===== config.mk =====
export PLATFORM = asap7
export DESIGN_NAME = mem_access_unit
export DESIGN_NICKNAME = d
export VERILOG_FILES = /design/src/rtl/mem_access_unit.sv
export SDC_FILE = /design/constraint.sdc
export NUM_CORES = 1
export LEC_CHECK = 0
export ABC_CLOCK_PERIOD_IN_PS = 330
export BUFFER_PORTS_ARGS = -buffer_cell BUFx2_ASAP7_75t_R
export CAP_MARGIN = 0
export CORE_ASPECT_RATIO = 1.25
export CORE_UTILIZATION = 55
export CORNER = TC
export DETAILED_ROUTE_END_ITERATION = 8
export PLACE_DENSITY = 0.81
export SETUP_SLACK_MARGIN = 10.0
export SLEW_MARGIN = 10
export SYNTH_ARGS = -nofsm -noshare
export SYNTH_HDL_FRONTEND = slang
export SYNTH_SLANG_ARGS = --single-unit

===== constraint.sdc =====
# times in ps, capacitances in fF
create_clock -name clk -period 330 [get_ports clk]
set_clock_uncertainty 10 [all_clocks]
set_input_delay 33 -clock clk [delete_from_list [all_inputs] [get_ports clk]]
set_output_delay 33 -clock clk [all_outputs]
set_load 0.5 [all_outputs]

===== src/rtl/mem_access_unit.sv =====
// -----------------------------------------------------------------------------
// mem_access_unit
// MEM pipeline stage of a 32-bit in-order core. It takes the EX/MEM bundle,
// issues at most one data-memory request per instruction, stalls the upstream
// stages while the request is outstanding, and fills the MEM/WB register.
//
// Ports
//   clk, reset (async, active-low)        clock and reset
//   ex_valid, mem_read, mem_write,        EX/MEM control bundle
//   mem_size, mem_signed, reg_write_in,
//   mem_to_reg_in, rd_in
//   alu_result, store_data                address/ALU value and store data
//   dm_req, dm_we, dm_addr, dm_wdata,     data-memory request (word aligned)
//   dm_be
//   dm_ack, dm_rdata                      data-memory completion / read word
//   stall                                 freeze upstream stages
//   wb_valid, wb_reg_write, wb_rd,        MEM/WB register
//   wb_data
//   misalign_err                          one-cycle pulse on misaligned access
//   bus_err (MEM_TIMEOUT_EN only)         one-cycle pulse on ack timeout
//
// Build option: define MEM_TIMEOUT_EN to bound the ACCESS wait to
// TIMEOUT_CYCLES cycles and add the bus_err output.
// -----------------------------------------------------------------------------
module mem_access_unit #(
   parameter int unsigned TIMEOUT_CYCLES = 16
) (
   input  logic        clk,
   input  logic        reset,
   input  logic        ex_valid,
   input  logic        mem_read,
   input  logic        mem_write,
   input  logic [1:0]  mem_size,
   input  logic        mem_signed,
   input  logic        reg_write_in,
   input  logic        mem_to_reg_in,
   input  logic [4:0]  rd_in,
   input  logic [31:0] alu_result,
   input  logic [31:0] store_data,
   output logic        dm_req,
   output logic        dm_we,
   output logic [31:0] dm_addr,
   output logic [31:0] dm_wdata,
   output logic [3:0]  dm_be,
   input  logic        dm_ack,
   input  logic [31:0] dm_rdata,
   output logic        stall,
   output logic        wb_valid,
   output logic        wb_reg_write,
   output logic [4:0]  wb_rd,
   output logic [31:0] wb_data,
`ifdef MEM_TIMEOUT_EN
   output logic        bus_err,
`endif
   output logic        misalign_err
);

   typedef enum logic [1:0] {
      IDLE   = 2'd0,
      ACCESS = 2'd1,
      RESP   = 2'd2
   } state_t;

   state_t      state_q, state_d;
   logic [31:0] addr_q, addr_d;
   logic [1:0]  off_q, off_d;
   logic [1:0]  size_q, size_d;
   logic        signed_q, signed_d;
   logic        we_q, we_d;
   logic        rw_q, rw_d;
   logic [4:0]  rd_q, rd_d;
   logic [31:0] wdata_q, wdata_d;
   logic [3:0]  be_q, be_d;
   logic        wb_valid_q, wb_valid_d;
   logic        wb_rw_q, wb_rw_d;
   logic [4:0]  wb_rd_q, wb_rd_d;
   logic [31:0] wb_data_q, wb_data_d;
   logic        mis_q, mis_d;

   logic        accept_s;
   logic        is_mem_s;
   logic        is_write_s;
   logic        misalign_s;
   logic        start_mem_s;
   logic [3:0]  be_s;
   logic [31:0] wdata_s;
   logic [31:0] lane_s;
   logic [31:0] load_s;
   logic        unused_s;

`ifdef MEM_TIMEOUT_EN
   localparam int unsigned CW = $clog2(TIMEOUT_CYCLES + 1);
   logic [CW-1:0] cnt_q, cnt_d;
   logic          bus_err_q, bus_err_d;
`endif

   // mem_to_reg has no effect here: loads always write back the load result.
   assign unused_s = mem_to_reg_in;

   // A new instruction is taken in IDLE and also in RESP (the stall is already
   // released there); the reset term keeps the combinational request at zero
   // while reset is held.
   assign accept_s    = reset && ((state_q == IDLE) || (state_q == RESP));
   assign is_mem_s    = mem_read | mem_write;
   assign is_write_s  = mem_write & ~mem_read;
   assign start_mem_s = accept_s & ex_valid & is_mem_s & ~misalign_s;

   // Size decode: alignment check, byte enables and write-lane replication.
   always_comb begin
      misalign_s = 1'b0;
      be_s       = 4'b1111;
      wdata_s    = store_data;
      case (mem_size)
         2'b00: begin
            be_s    = 4'b0001 << alu_result[1:0];
            wdata_s = {4{store_data[7:0]}};
         end
         2'b01: begin
            misalign_s = alu_result[0];
            be_s       = 4'b0011 << alu_result[1:0];
            wdata_s    = {2{store_data[15:0]}};
         end
         2'b10: begin
            misalign_s = |alu_result[1:0];
         end
         default: begin
            misalign_s = 1'b1;
            be_s       = 4'b0000;
         end
      endcase
   end

   // Load lane extraction from the returned word using the latched offset.
   always_comb begin
      lane_s = dm_rdata >> {off_q, 3'b000};
      case (size_q)
         2'b00: begin
            if (signed_q) begin
               load_s = {{24{lane_s[7]}}, lane_s[7:0]};
            end else begin
               load_s = {24'd0, lane_s[7:0]};
            end
         end
         2'b01: begin
            if (signed_q) begin
               load_s = {{16{lane_s[15]}}, lane_s[15:0]};
            end else begin
               load_s = {16'd0, lane_s[15:0]};
            end
         end
         default: load_s = lane_s;
      endcase
   end

   // Memory request: straight from the inputs in the issue cycle, then from
   // the latched copy for as long as ACCESS waits for the acknowledge.
   always_comb begin
      dm_req   = 1'b0;
      dm_we    = 1'b0;
      dm_addr  = 32'd0;
      dm_wdata = 32'd0;
      dm_be    = 4'd0;
      if (start_mem_s) begin
         dm_req   = 1'b1;
         dm_we    = is_write_s;
         dm_addr  = {alu_result[31:2], 2'b00};
         dm_wdata = wdata_s;
         dm_be    = be_s;
      end else if (state_q == ACCESS) begin
         dm_req   = 1'b1;
         dm_we    = we_q;
         dm_addr  = addr_q;
         dm_wdata = wdata_q;
         dm_be    = be_q;
      end else begin
         dm_req = 1'b0;
      end
      stall = dm_req;
   end

   // Next-state, request latch and MEM/WB register update.
   always_comb begin
      state_d    = state_q;
      addr_d     = addr_q;
      off_d      = off_q;
      size_d     = size_q;
      signed_d   = signed_q;
      we_d       = we_q;
      rw_d       = rw_q;
      rd_d       = rd_q;
      wdata_d    = wdata_q;
      be_d       = be_q;
      wb_valid_d = 1'b0;
      wb_rw_d    = 1'b0;
      wb_rd_d    = wb_rd_q;
      wb_data_d  = wb_data_q;
      mis_d      = 1'b0;
`ifdef MEM_TIMEOUT_EN
      cnt_d      = cnt_q;
      bus_err_d  = 1'b0;
`endif
      case (state_q)
         IDLE, RESP: begin
            state_d = IDLE;
            if (ex_valid && !is_mem_s) begin
               wb_valid_d = 1'b1;
               wb_rw_d    = reg_write_in;
               wb_rd_d    = rd_in;
               wb_data_d  = alu_result;
            end else if (ex_valid && misalign_s) begin
               // Rejected without touching memory; completes in one cycle.
               wb_valid_d = 1'b1;
               wb_rw_d    = 1'b0;
               wb_rd_d    = rd_in;
               wb_data_d  = alu_result;
               mis_d      = 1'b1;
            end else if (ex_valid) begin
               state_d  = ACCESS;
               addr_d   = {alu_result[31:2], 2'b00};
               off_d    = alu_result[1:0];
               size_d   = mem_size;
               signed_d = mem_signed;
               we_d     = is_write_s;
               rw_d     = reg_write_in;
               rd_d     = rd_in;
               wdata_d  = wdata_s;
               be_d     = be_s;
`ifdef MEM_TIMEOUT_EN
               cnt_d    = '0;
`endif
            end else begin
               state_d = IDLE;
            end
         end
         ACCESS: begin
            if (dm_ack) begin
               state_d    = RESP;
               wb_valid_d = 1'b1;
               wb_rw_d    = rw_q & ~we_q;
               wb_rd_d    = rd_q;
               wb_data_d  = load_s;
            end else begin
`ifdef MEM_TIMEOUT_EN
               if (cnt_q == CW'(TIMEOUT_CYCLES - 1)) begin
                  state_d    = IDLE;
                  wb_valid_d = 1'b1;
                  wb_rw_d    = 1'b0;
                  wb_rd_d    = rd_q;
                  bus_err_d  = 1'b1;
               end else begin
                  cnt_d = cnt_q + CW'(1);
               end
`else
               state_d = ACCESS;
`endif
            end
         end
         default: state_d = IDLE;
      endcase
   end

   // State and datapath registers.
   always_ff @(posedge clk or negedge reset) begin
      if (!reset) begin
         state_q    <= IDLE;
         addr_q     <= 32'd0;
         off_q      <= 2'd0;
         size_q     <= 2'd0;
         signed_q   <= 1'b0;
         we_q       <= 1'b0;
         rw_q       <= 1'b0;
         rd_q       <= 5'd0;
         wdata_q    <= 32'd0;
         be_q       <= 4'd0;
         wb_valid_q <= 1'b0;
         wb_rw_q    <= 1'b0;
         wb_rd_q    <= 5'd0;
         wb_data_q  <= 32'd0;
         mis_q      <= 1'b0;
`ifdef MEM_TIMEOUT_EN
         cnt_q      <= '0;
         bus_err_q  <= 1'b0;
`endif
      end else begin
         state_q    <= state_d;
         addr_q     <= addr_d;
         off_q      <= off_d;
         size_q     <= size_d;
         signed_q   <= signed_d;
         we_q       <= we_d;
         rw_q       <= rw_d;
         rd_q       <= rd_d;
         wdata_q    <= wdata_d;
         be_q       <= be_d;
         wb_valid_q <= wb_valid_d;
         wb_rw_q    <= wb_rw_d;
         wb_rd_q    <= wb_rd_d;
         wb_data_q  <= wb_data_d;
         mis_q      <= mis_d;
`ifdef MEM_TIMEOUT_EN
         cnt_q      <= cnt_d;
         bus_err_q  <= bus_err_d;
`endif
      end
   end

   assign wb_valid     = wb_valid_q;
   assign wb_reg_write = wb_rw_q;
   assign wb_rd        = wb_rd_q;
   assign wb_data      = wb_data_q;
   assign misalign_err = mis_q;
`ifdef MEM_TIMEOUT_EN
   assign bus_err      = bus_err_q;
`endif

endmodule

==> impl_results.md, run 1 <==
- Status: finished with violations
- Synth Register Bits: 120
- Fin. Hold Viols: 0
- Critical Path RT: 287 ps
- # IOs: 223
- GR Overflow Total: 0
- Clock Pin Slew Worst Setup and Hold Paths: 16 ps
- Post-route ant nets: 0
- Min-delay worst type: primary input to flop
- Die Y: 17.8 um
- CP max stage delay: 66 ps
- Synth area leaders: DFFASRHQNx1, AO21x1, AND2x2
- Antenna diode instance count: 0
- Dpl cells: 1247
- Footprint of the multi-input gates: 53.0 sq um
- Most frequent cells in the layout: BUFx2, AO21x1, INVx1
- Cell repeated most along the worst path: BUFx3
- R2r endpoint: wb_data[31]$_DFFE_PN0P_
- Core area: 196 sq um
- Vias: 10400
- Share of cells above drive strength 1: 49.1%
- Insertion delay to the later sink of the worst-skew pair: 84 ps
- Post-Synthesis Cells: 836
- RSZ-0062 raised after global routing: true
- Critical Path Start: state_q[0]$_DFF_PN0_
- Synth Area per Inst: 0.131 sq um
- CTS Root Cell: BUFx4
- # Max-Cap Violations: 0
- DRT iter0 DRCs: 473
- Dpl hpwl: 2040 um
- Worst setup SP type: flop
- Initial core utilization: 55.7%
- R2r setup slk: 17 ps
- Total wire length: 3220 um
- Min cycle time layout: 364 ps
- Slew Limit Fails: 0
- Async set-reset flop share out of synthesis: 100%
- H-Tree Depth: 4
- Total die area: 259 sq um
- DRT Pass-1 Iters: 4
- CTS tree: built
- FP Rows: 58
- Critical Path End: dm_be[0]
- Setup CP Type: flop to primary output
- Storage element area: 45.5 sq um
- Slew headroom: 59.0%
- Post-synth top area share: 41.6%
- Pleak: 119 nW
- Worst hold margin: 2.61 ps
- Global-route usage over all layers: 14.1%
- Setup Viol. Count Final: 69
- Clock sink count: 120
- GPL Wtd Cong: 0.607
- Most used DFF post-synth: DFFASRHQNx1
- Violated checks: negative setup slack
- Clk buf depth: 2
- Max Freq: 2740 MHz
- RR Startpoint: off_q[1]$_DFFE_PN0P_
- Largest net degree at the start of global routing: 49
- Dpl ws: 19.1 ps
- Crit. End Element: primary output
- Yosys top cell by area: DFFASRHQNx1
- Final WS setup: -34.3 ps
- Commonest non-fill, non-tap cell in the layout: BUFx2
- Drt drc: 0
- First-pass GRT wire length: 4680 um
- Slowest CP cell: DFFASRHQNx1
- Yosys Warn Count: 1
- VDD IR-drop max: 0.00444 V
- Crit Path Max Fanout: 6
- WP data arrival: 321 ps
- Post-Layout Cell Count: 1433
- Vias in the first global route: 9354
- Num CTS Buffers: 17
- Pwr per Cell Area: 11500 nW/um^2
- Die Wd: 14.6 um
- Fillers: 954
- Nets: 1416
- Avg Vias per Cell: 7.22
- Worst slew pin tran: 131 ps
- # port buffers: 219
- Area grow syn2layout: 38.3%
- Seq/Total Area, Yosys: 41.6%
- R2R depth: 5
- Core Util, Final: 77.0%
- Mapped cell area: 109 sq um
- Crit path cell chain: NAND2x1, NOR3x2, BUFx3, BUFx6f, NAND2x2, OAI22x1, BUFx3
- Crit share post-route: 110%
- Yosys cell types: 34
- Drt wl/cell: 2.25 um
[report_power, final]
group          internal, W  total, W  switching [W]
Clock             0.000260  0.000476       0.000216
Combinational     0.000355  0.000679       0.000323
Sequential        0.000538  0.000591      0.0000526
[cell families after synthesis]
group / count (synthesis) / share of synthesized area (%)
AOI/OAI and AO/OA: 339 / 33.9
buffers and inverters: 197 / 10.0
and+or+nand+nor: 178 / 14.3
DFF: 120 / 41.6
other: 2 / 0.0801
[area by class of cell]
class,instances,area share (%)
Inverter,126,3.67
Clock buffer,19,2.50
Tap cell,116,2.24
Tie cell,122,3.53
Multi-Input combinational cell,517,35.1
Timing Repair Buffer,400,21.6
Sequential cell,120,30.1
Clock inverter,13,1.29
[timing repair]
| action | 4_1_cts | 5_1_grt |
|---|---|---|
| pin swaps | 13 | 22 |
| gates cloned | 3 | 6 |
| endpoints found under the hold margin | 110 | 9 |
| hold buffers | 124 | 9 |
| endpoints found under the setup margin | 69 | 72 |
| resized for setup | 21 | 57 |
| setup buffers | 4 | 8 |
[layer usage]
metal  GRT usage, %  routed length [um]  up-vias
M7                0                   0        -
M6                0                   0        0
M5             4.55                 169        0
M4             4.79                 486      186
M3             30.2                1670     1006
M2             29.1                 900     5437
M1                -                   -     3721
[worst min path at each step]
stage                       start                     end  slack, ps  depth (start not counted)
detailed placement         dm_ack    state_q[0]$_DFF_PN0_         39                          2
floorplan                   reset  addr_q[10]$_DFFE_PN0P_          2                          0
global route        alu_result[1]    off_q[1]$_DFFE_PN0P_        0.4                          4
CTS                      rd_in[0]    wb_rd[0]$_DFFE_PN0P_       0.02                          5
global placement           dm_ack    state_q[0]$_DFF_PN0_         39                          2
finish              alu_result[1]    off_q[1]$_DFFE_PN0P_          3                          4
[per-stage QoR]
| step | power, W | area, sq um | setup TNS [ps] |
|---|---|---|---|
| after floorplan | 0.00103 | 115 | 0 |
| after global placement | 0.00120 | 132 | 0 |
| after detailed placement | 0.00120 | 132 | 0 |
| after CTS | 0.00171 | 148 | -1684 |
| after global routing | 0.00179 | 151 | -2584 |
| final | 0.00175 | 151 | -1966 |
[sequential cells by signal, summed over array words and instances, names as in the netlist, 2 cells and up]
register / flops
wb_data: 32
wdata_q: 32
addr_q: 30
rd_q: 5
wb_rd: 5
be_q: 4
off_q: 2
size_q: 2
state_q: 2
[critical path: cells and delay by family (launching register included)]
| kind | cells | cell delay [ps] |
|---|---|---|
| buffers and inverters | 3 | 69 |
| flip-flops | 1 | 66 |
| AO/OA/AOI/OAI | 1 | 17 |
| AND/OR/NAND/NOR | 3 | 82 |
[Yosys cell counts (15+ instances only)]
| library cell | n |
|---|---|
| OA21x2 | 34 |
| AO22x1 | 15 |
| AND2x2 | 111 |
| DFFASRHQNx1 | 120 |
| BUFx2 | 64 |
| AOI21x1 | 16 |
| AO32x1 | 71 |
| INVx1 | 124 |
| OR2x2 | 20 |
| AO21x1 | 137 |
| NAND2x1 | 20 |
| OA211x2 | 21 |
No activity file was read; power rests on OpenSTA's default activity.
==> run 2: changes to the inputs <==
--- a/config.mk
+++ b/config.mk
@@ -12,6 +12,7 @@
 export CORE_UTILIZATION = 55
 export CORNER = TC
 export DETAILED_ROUTE_END_ITERATION = 8
+export MAX_ROUTING_LAYER = M5
 export PLACE_DENSITY = 0.81
 export SETUP_SLACK_MARGIN = 10.0
 export SLEW_MARGIN = 10
==> run 2 against run 1 <==
Effect of this change:
- the flow still finishes with violations (negative setup slack)
- core utilization is 0.57 points lower
- combinational power is 1% lower
- hold slack worse by 0.60 ps
- die area stayed put
- register-to-register slack better by 2 ps
- sequential power hardly changed
- setup slack worse by 4.8 ps
- via count is 3.1% lower
- critical endpoint is now dm_addr[11]
- highest routed layer unchanged
==> impl_results.md, run 2 (synthesis results as in run 1) <==
- Slew Limit Fails: 0
- M4 WL: 386 um
- R2r endpoint: wb_data[25]$_DFFE_PN0P_
- Pleak: 118 nW
- Die Wd: 14.6 um
- Min cycle time layout: 369 ps
- Area grow syn2layout: 37.3%
- M2 WL: 909 um
- # Max-Cap Violations: 0
- RSZ-0062 raised after global routing: true
- R2r setup slk: 20 ps
- VDD IR-drop max: 0.00407 V
- Antenna diode instance count: 0
- CTS tree: built
- FP Rows: 58
- # IOs: 223
- First-pass GRT wire length: 4640 um
- Share of cells above drive strength 1: 48.6%
- Initial core utilization: 55.7%
- Most frequent cells in the layout: BUFx2, AO21x1, INVx1
- Commonest non-fill, non-tap cell in the layout: BUFx2
- Crit. End Element: primary output
- WP data arrival: 326 ps
- Insertion delay to the later sink of the worst-skew pair: 84 ps
- Setup Viol. Count Final: 69
- Violated checks: negative setup slack
- GR Overflow Total: 0
- Hold Path Cell Cnt: 5
- Slew headroom: 58.0%
- Drt drc: 0
- CTS Root Cell: BUFx4
- Core Util, Final: 76.5%
- Routed wl M3: 1590 um
- DRT iter0 DRCs: 317
- RR Startpoint: off_q[1]$_DFFE_PN0P_
- Max Freq: 2710 MHz
- Core area: 196 sq um
- Clock Pin Slew Worst Setup and Hold Paths: 15 ps
- Worst setup SP type: flop
- Vias in the first global route: 9284
- Hold_sp: mem_write
- Total die area: 259 sq um
- Final WS setup: -39.1 ps
- Clock sink count: 120
- Crit Path Max Fanout: 45
- Nets: 1409
- Global-route usage over all layers: 18.1%
- DRT Pass-1 Iters: 4
- Largest net degree at the start of global routing: 49
- Worst hold margin: 2.01 ps
- Critical Path RT: 287 ps
- Dpl hpwl: 2040 um
- GPL Wtd Cong: 0.675
- Highest Signal Layer: M5
- Crit share post-route: 112%
- Drt wl/cell: 2.12 um
- Vias: 10000
- R2R depth: 5
- Setup CP Type: flop to primary output
- Post-route ant nets: 0
- Min-delay worst type: primary input to flop
- # port buffers: 219
- Fin. Hold Viols: 0
- Status: finished with violations
- Clk buf depth: 2
- Worst slew pin tran: 135 ps
- Endpoint, Worst Hold: we_q$_DFFE_PN0P_
- Pwr per Cell Area: 11700 nW/um^2
- Die Y: 17.8 um
- Avg Vias per Cell: 7.03
- Num CTS Buffers: 17
- H-Tree Depth: 4
- Total wire length: 3020 um
-- run 2: cell types whose count changed in the layout (fill, tap and decap cells not counted), sizes merged --
cell     previous run  this run
BUF               419       415
CKINVDC             3         0
-- run 2: per-layer routing --
metal	vias up	GRT usage [%]
M7	-	-
M6	0	-
M5	0	4.22
M4	143	4.20
M3	897	29.9
M2	5278	29.3
M1	3708	-
-- run 2: cell type report --
| type | count | area, sq um |
|---|---|---|
| clock buffers | 22 | 4.39 |
| clock inverters | 10 | 0.977 |
| fillers | 942 | 46.2 |
| inverters | 126 | 5.55 |
| multi-input cells | 517 | 52.8 |
| flip-flops and latches | 120 | 45.5 |
| well taps | 116 | 3.38 |
| tie cells | 122 | 5.34 |
| repair buffers | 393 | 32.1 |
-- run 2: report_power, final --
group | internal, W | leakage [nW] | switching, W
combinational | 0.000355 | 89.9 | 0.000316
clock | 0.000292 | 7.77 | 0.000204
sequential | 0.000538 | 20.8 | 0.0000517
-- run 2: how the worst max path moves through the flow --
stage                                  end  slack (ps)                  from
finish                         dm_addr[11]         -39  state_q[0]$_DFF_PN0_
global route                   dm_addr[11]         -45  state_q[0]$_DFF_PN0_
CTS                           dm_wdata[14]         -22  state_q[0]$_DFF_PN0_
detailed placement             dm_wdata[8]          18           mem_size[0]
global placement               dm_wdata[8]          20           mem_size[0]
floorplan           wb_data[0]$_DFFE_PN0P_          52  state_q[0]$_DFF_PN0_
-- run 2: per-stage QoR --
| stage | total power (W) | setup TNS, ps | area (sq um) | setup slack, ps | std cells |
|---|---|---|---|---|---|
| floorplan | 0.00103 | 0 | 115 | 52.3 | 956 |
| global placement | 0.00120 | 0 | 132 | 19.9 | 1249 |
| detailed placement | 0.00120 | 0 | 132 | 18.2 | 1249 |
| CTS | 0.00174 | -1212 | 149 | -22.1 | 1417 |
| global route | 0.00181 | -2492 | 150 | -44.8 | 1426 |
| finish | 0.00176 | -1757 | 150 | -39.1 | 1426 |
-- run 2: worst max-delay path: stages (launching register included) --
cell         delay (ps)
DFFASRHQNx1          66
NAND2x1              25
NOR3x1               29
BUFx10               39
AO32x1               46
BUFx3                18
-- run 2: timing repair --
item                                    in CTS  in global routing
cloned                                       4                  0
gates resized for setup                     45                 39
pin swaps                                    5                  3
setup buffers                                8                  3
endpoints found under the setup margin      69                 70
hold buffers                               124                  6
endpoints found under the hold margin      118                  5
==> run 3: changes to the inputs <==
--- a/config.mk
+++ b/config.mk
@@ -14,8 +14,6 @@
 export DETAILED_ROUTE_END_ITERATION = 8
 export MAX_ROUTING_LAYER = M5
 export PLACE_DENSITY = 0.81
-export SETUP_SLACK_MARGIN = 10.0
-export SLEW_MARGIN = 10
 export SYNTH_ARGS = -nofsm -noshare
 export SYNTH_HDL_FRONTEND = slang
 export SYNTH_SLANG_ARGS = --single-unit
==> run 3 against run 2 <==
Effect of this change:
- the flow still finishes with violations (negative setup slack)
- cell area about the same
- non-clock buffer count is the same
- global-route usage barely moved
- sequential share of layout area barely moved
- die area is the same
- fmax is 0.44% lower
- clock-buffer cell count stayed put
- register-to-register slack got worse by 7 ps
- wire length about the same
- core utilization barely moved
- cell count did not move
- combinational power barely moved
- critical path type unchanged
- critical endpoint unchanged
==> impl_results.md, run 3 (synthesis results as in run 1) <==
- Die Y: 17.8 um
- Antenna diode instance count: 0
- H-Tree Depth: 4
- # Max-Cap Violations: 0
- Avg Vias per Cell: 7.02
- Dpl ws: 18.2 ps
- # IOs: 223
- Most frequent cells in the layout: BUFx2, AO21x1, INVx1
- Post-route ant nets: 0
- Commonest non-fill, non-tap cell in the layout: BUFx2
- Dpl cells: 1249
- Pleak: 118 nW
- RR Startpoint: off_q[1]$_DFFE_PN0P_
- Slew Limit Fails: 0
- Post-Layout Cell Count: 1426
- Flop pwr share: 33.6%
- Drt wl/cell: 2.12 um
- Comb pwr share: 38.2%
- Total die area: 259 sq um
- Setup Viol. Count Final: 69
- Clock power share: 28.2%
- Nets: 1409
- Status: finished with violations
- # port buffers: 219
- CP max stage delay: 66 ps
- Vias: 10000
- Clk buf depth: 2
- Critical Path RT: 287 ps
- Insertion delay to the later sink of the worst-skew pair: 84 ps
- Area grow syn2layout: 37.3%
- Max Freq: 2700 MHz
- CP top delay family: flip-flops
- Num CTS Buffers: 17
- FP Rows: 58
- Global-route usage over all layers: 18.1%
- Crit path buf inv count: 2
- GPL Wtd Cong: 0.675
- DRT Pass-1 Iters: 4
- Pwr Total: 0.00176 W
- Slowest CP cell: DFFASRHQNx1
- Die Wd: 14.6 um
- Levels on crit path: 5
- Drt drc: 0
- Min-delay worst type: primary input to flop
- RSZ-0062 raised after global routing: true
- CTS tree: built
- GR Overflow Total: 0
- Crit Path Max Fanout: 45
- WP data arrival: 328 ps
- Min cycle time layout: 371 ps
- Total wire length: 3020 um
- First-pass GRT wire length: 4640 um
- CTS Root Cell: BUFx4
- Fin. Hold Viols: 0
- VDD IR-drop max: 0.00408 V
- Pint: 0.00119 W
- Largest net degree at the start of global routing: 49
- Share of cells above drive strength 1: 48.6%
- Switch share: 32.6%
- Hold Path Cell Cnt: 5
- Core area: 196 sq um
- Final WS setup: -40.8 ps
- Crit path cell chain: NAND2x1, NOR3x1, BUFx10, AO32x1, BUFx3
- Crit. End Element: primary output
- Setup TNS: -1822 ps
- Dpl hpwl: 2040 um
- Hold_sp: mem_write
- Core Util, Final: 76.4%
- Crit share post-route: 112%
- Initial core utilization: 55.7%
- Setup CP Type: flop to primary output
- Worst setup SP type: flop
- Psw: 0.000573 W
- R2R depth: 7
- Clock Pin Slew Worst Setup and Hold Paths: 15 ps
- Clock sink count: 120
- Violated checks: negative setup slack
- Pwr per Cell Area: 11700 nW/um^2
- Critical Path Start: state_q[0]$_DFF_PN0_
- Slew headroom: 58.0%
- Vias in the first global route: 9291
- Worst slew pin tran: 134 ps
- DRT iter0 DRCs: 331
run 3: cell count changes in the layout (fill, tap and decap cells not counted):
cell / change
BUFx3: +1
BUFx4f: -1
run 3: worst reg2reg max path: stages (launching register included):
cell	delay, ps
DFFASRHQNx1	76
INVx1	44
BUFx3	37
AO211x2	36
AO31x2	34
AO21x1	24
AO22x2	22
BUFx2	18
run 3: what timing repair did:
| action | CTS | global route |
|---|---|---|
| setup endpoints to repair | 69 | 69 |
| gates resized for setup | 45 | 38 |
| endpoints found under the hold margin | 118 | 5 |
| gates cloned | 4 | 0 |
| hold buffers | 124 | 6 |
| pin swaps | 5 | 3 |
| setup buffers | 8 | 3 |
run 3: area by class of cell:
class,count,area [sq um]
clock buffers,22,4.39
clock inverters,10,0.977
fillers,942,46.2
inverters,126,5.55
multi-input cells,517,52.8
flip-flops and latches,120,45.5
well taps,116,3.38
tie cells,122,5.34
repair buffers,393,32.1
run 3: worst paths after layout:
check,endpoint,slack [ps]
max,dm_addr[11],-41
min,we_q$_DFFE_PN0P_,2
max reg2reg,wb_data[9]$_DFFE_PN0P_,12
min reg2reg,wb_data[1]$_DFFE_PN0P_,48
max in group asynchronous,addr_q[24]$_DFFE_PN0P_,199
min in group asynchronous,wdata_q[14]$_DFFE_PN0P_,9
run 3: power by group through the flow:
| stage | Combinational (W) | Sequential, W | Clock, W |
|---|---|---|---|
| floorplan | 0.000445 | 0.000589 | 0 |
| global placement | 0.000601 | 0.000595 | 0 |
| detailed placement | 0.000606 | 0.000598 | 0 |
| CTS | 0.000655 | 0.000589 | 0.000496 |
| global route | 0.000702 | 0.000595 | 0.000511 |
| finish | 0.000672 | 0.000590 | 0.000496 |
run 3: metal layers:
layer | global-route usage (%) | routed length [um] | up-vias
M1 | - | - | 3708
M2 | 29.3 | 913 | 5274
M3 | 29.9 | 1590 | 894
M4 | 4.20 | 384 | 133
M5 | 4.22 | 138 | 0
M6 | - | 0 | 0
M7 | - | 0 | -
run 3: through the flow:
stage	area (sq um)	hold WS (ps)
final	150	1.89
after global routing	150	0.205
after CTS	149	0.311
after detailed placement	132	38.8
after global placement	132	38.8
after floorplan	115	1.84
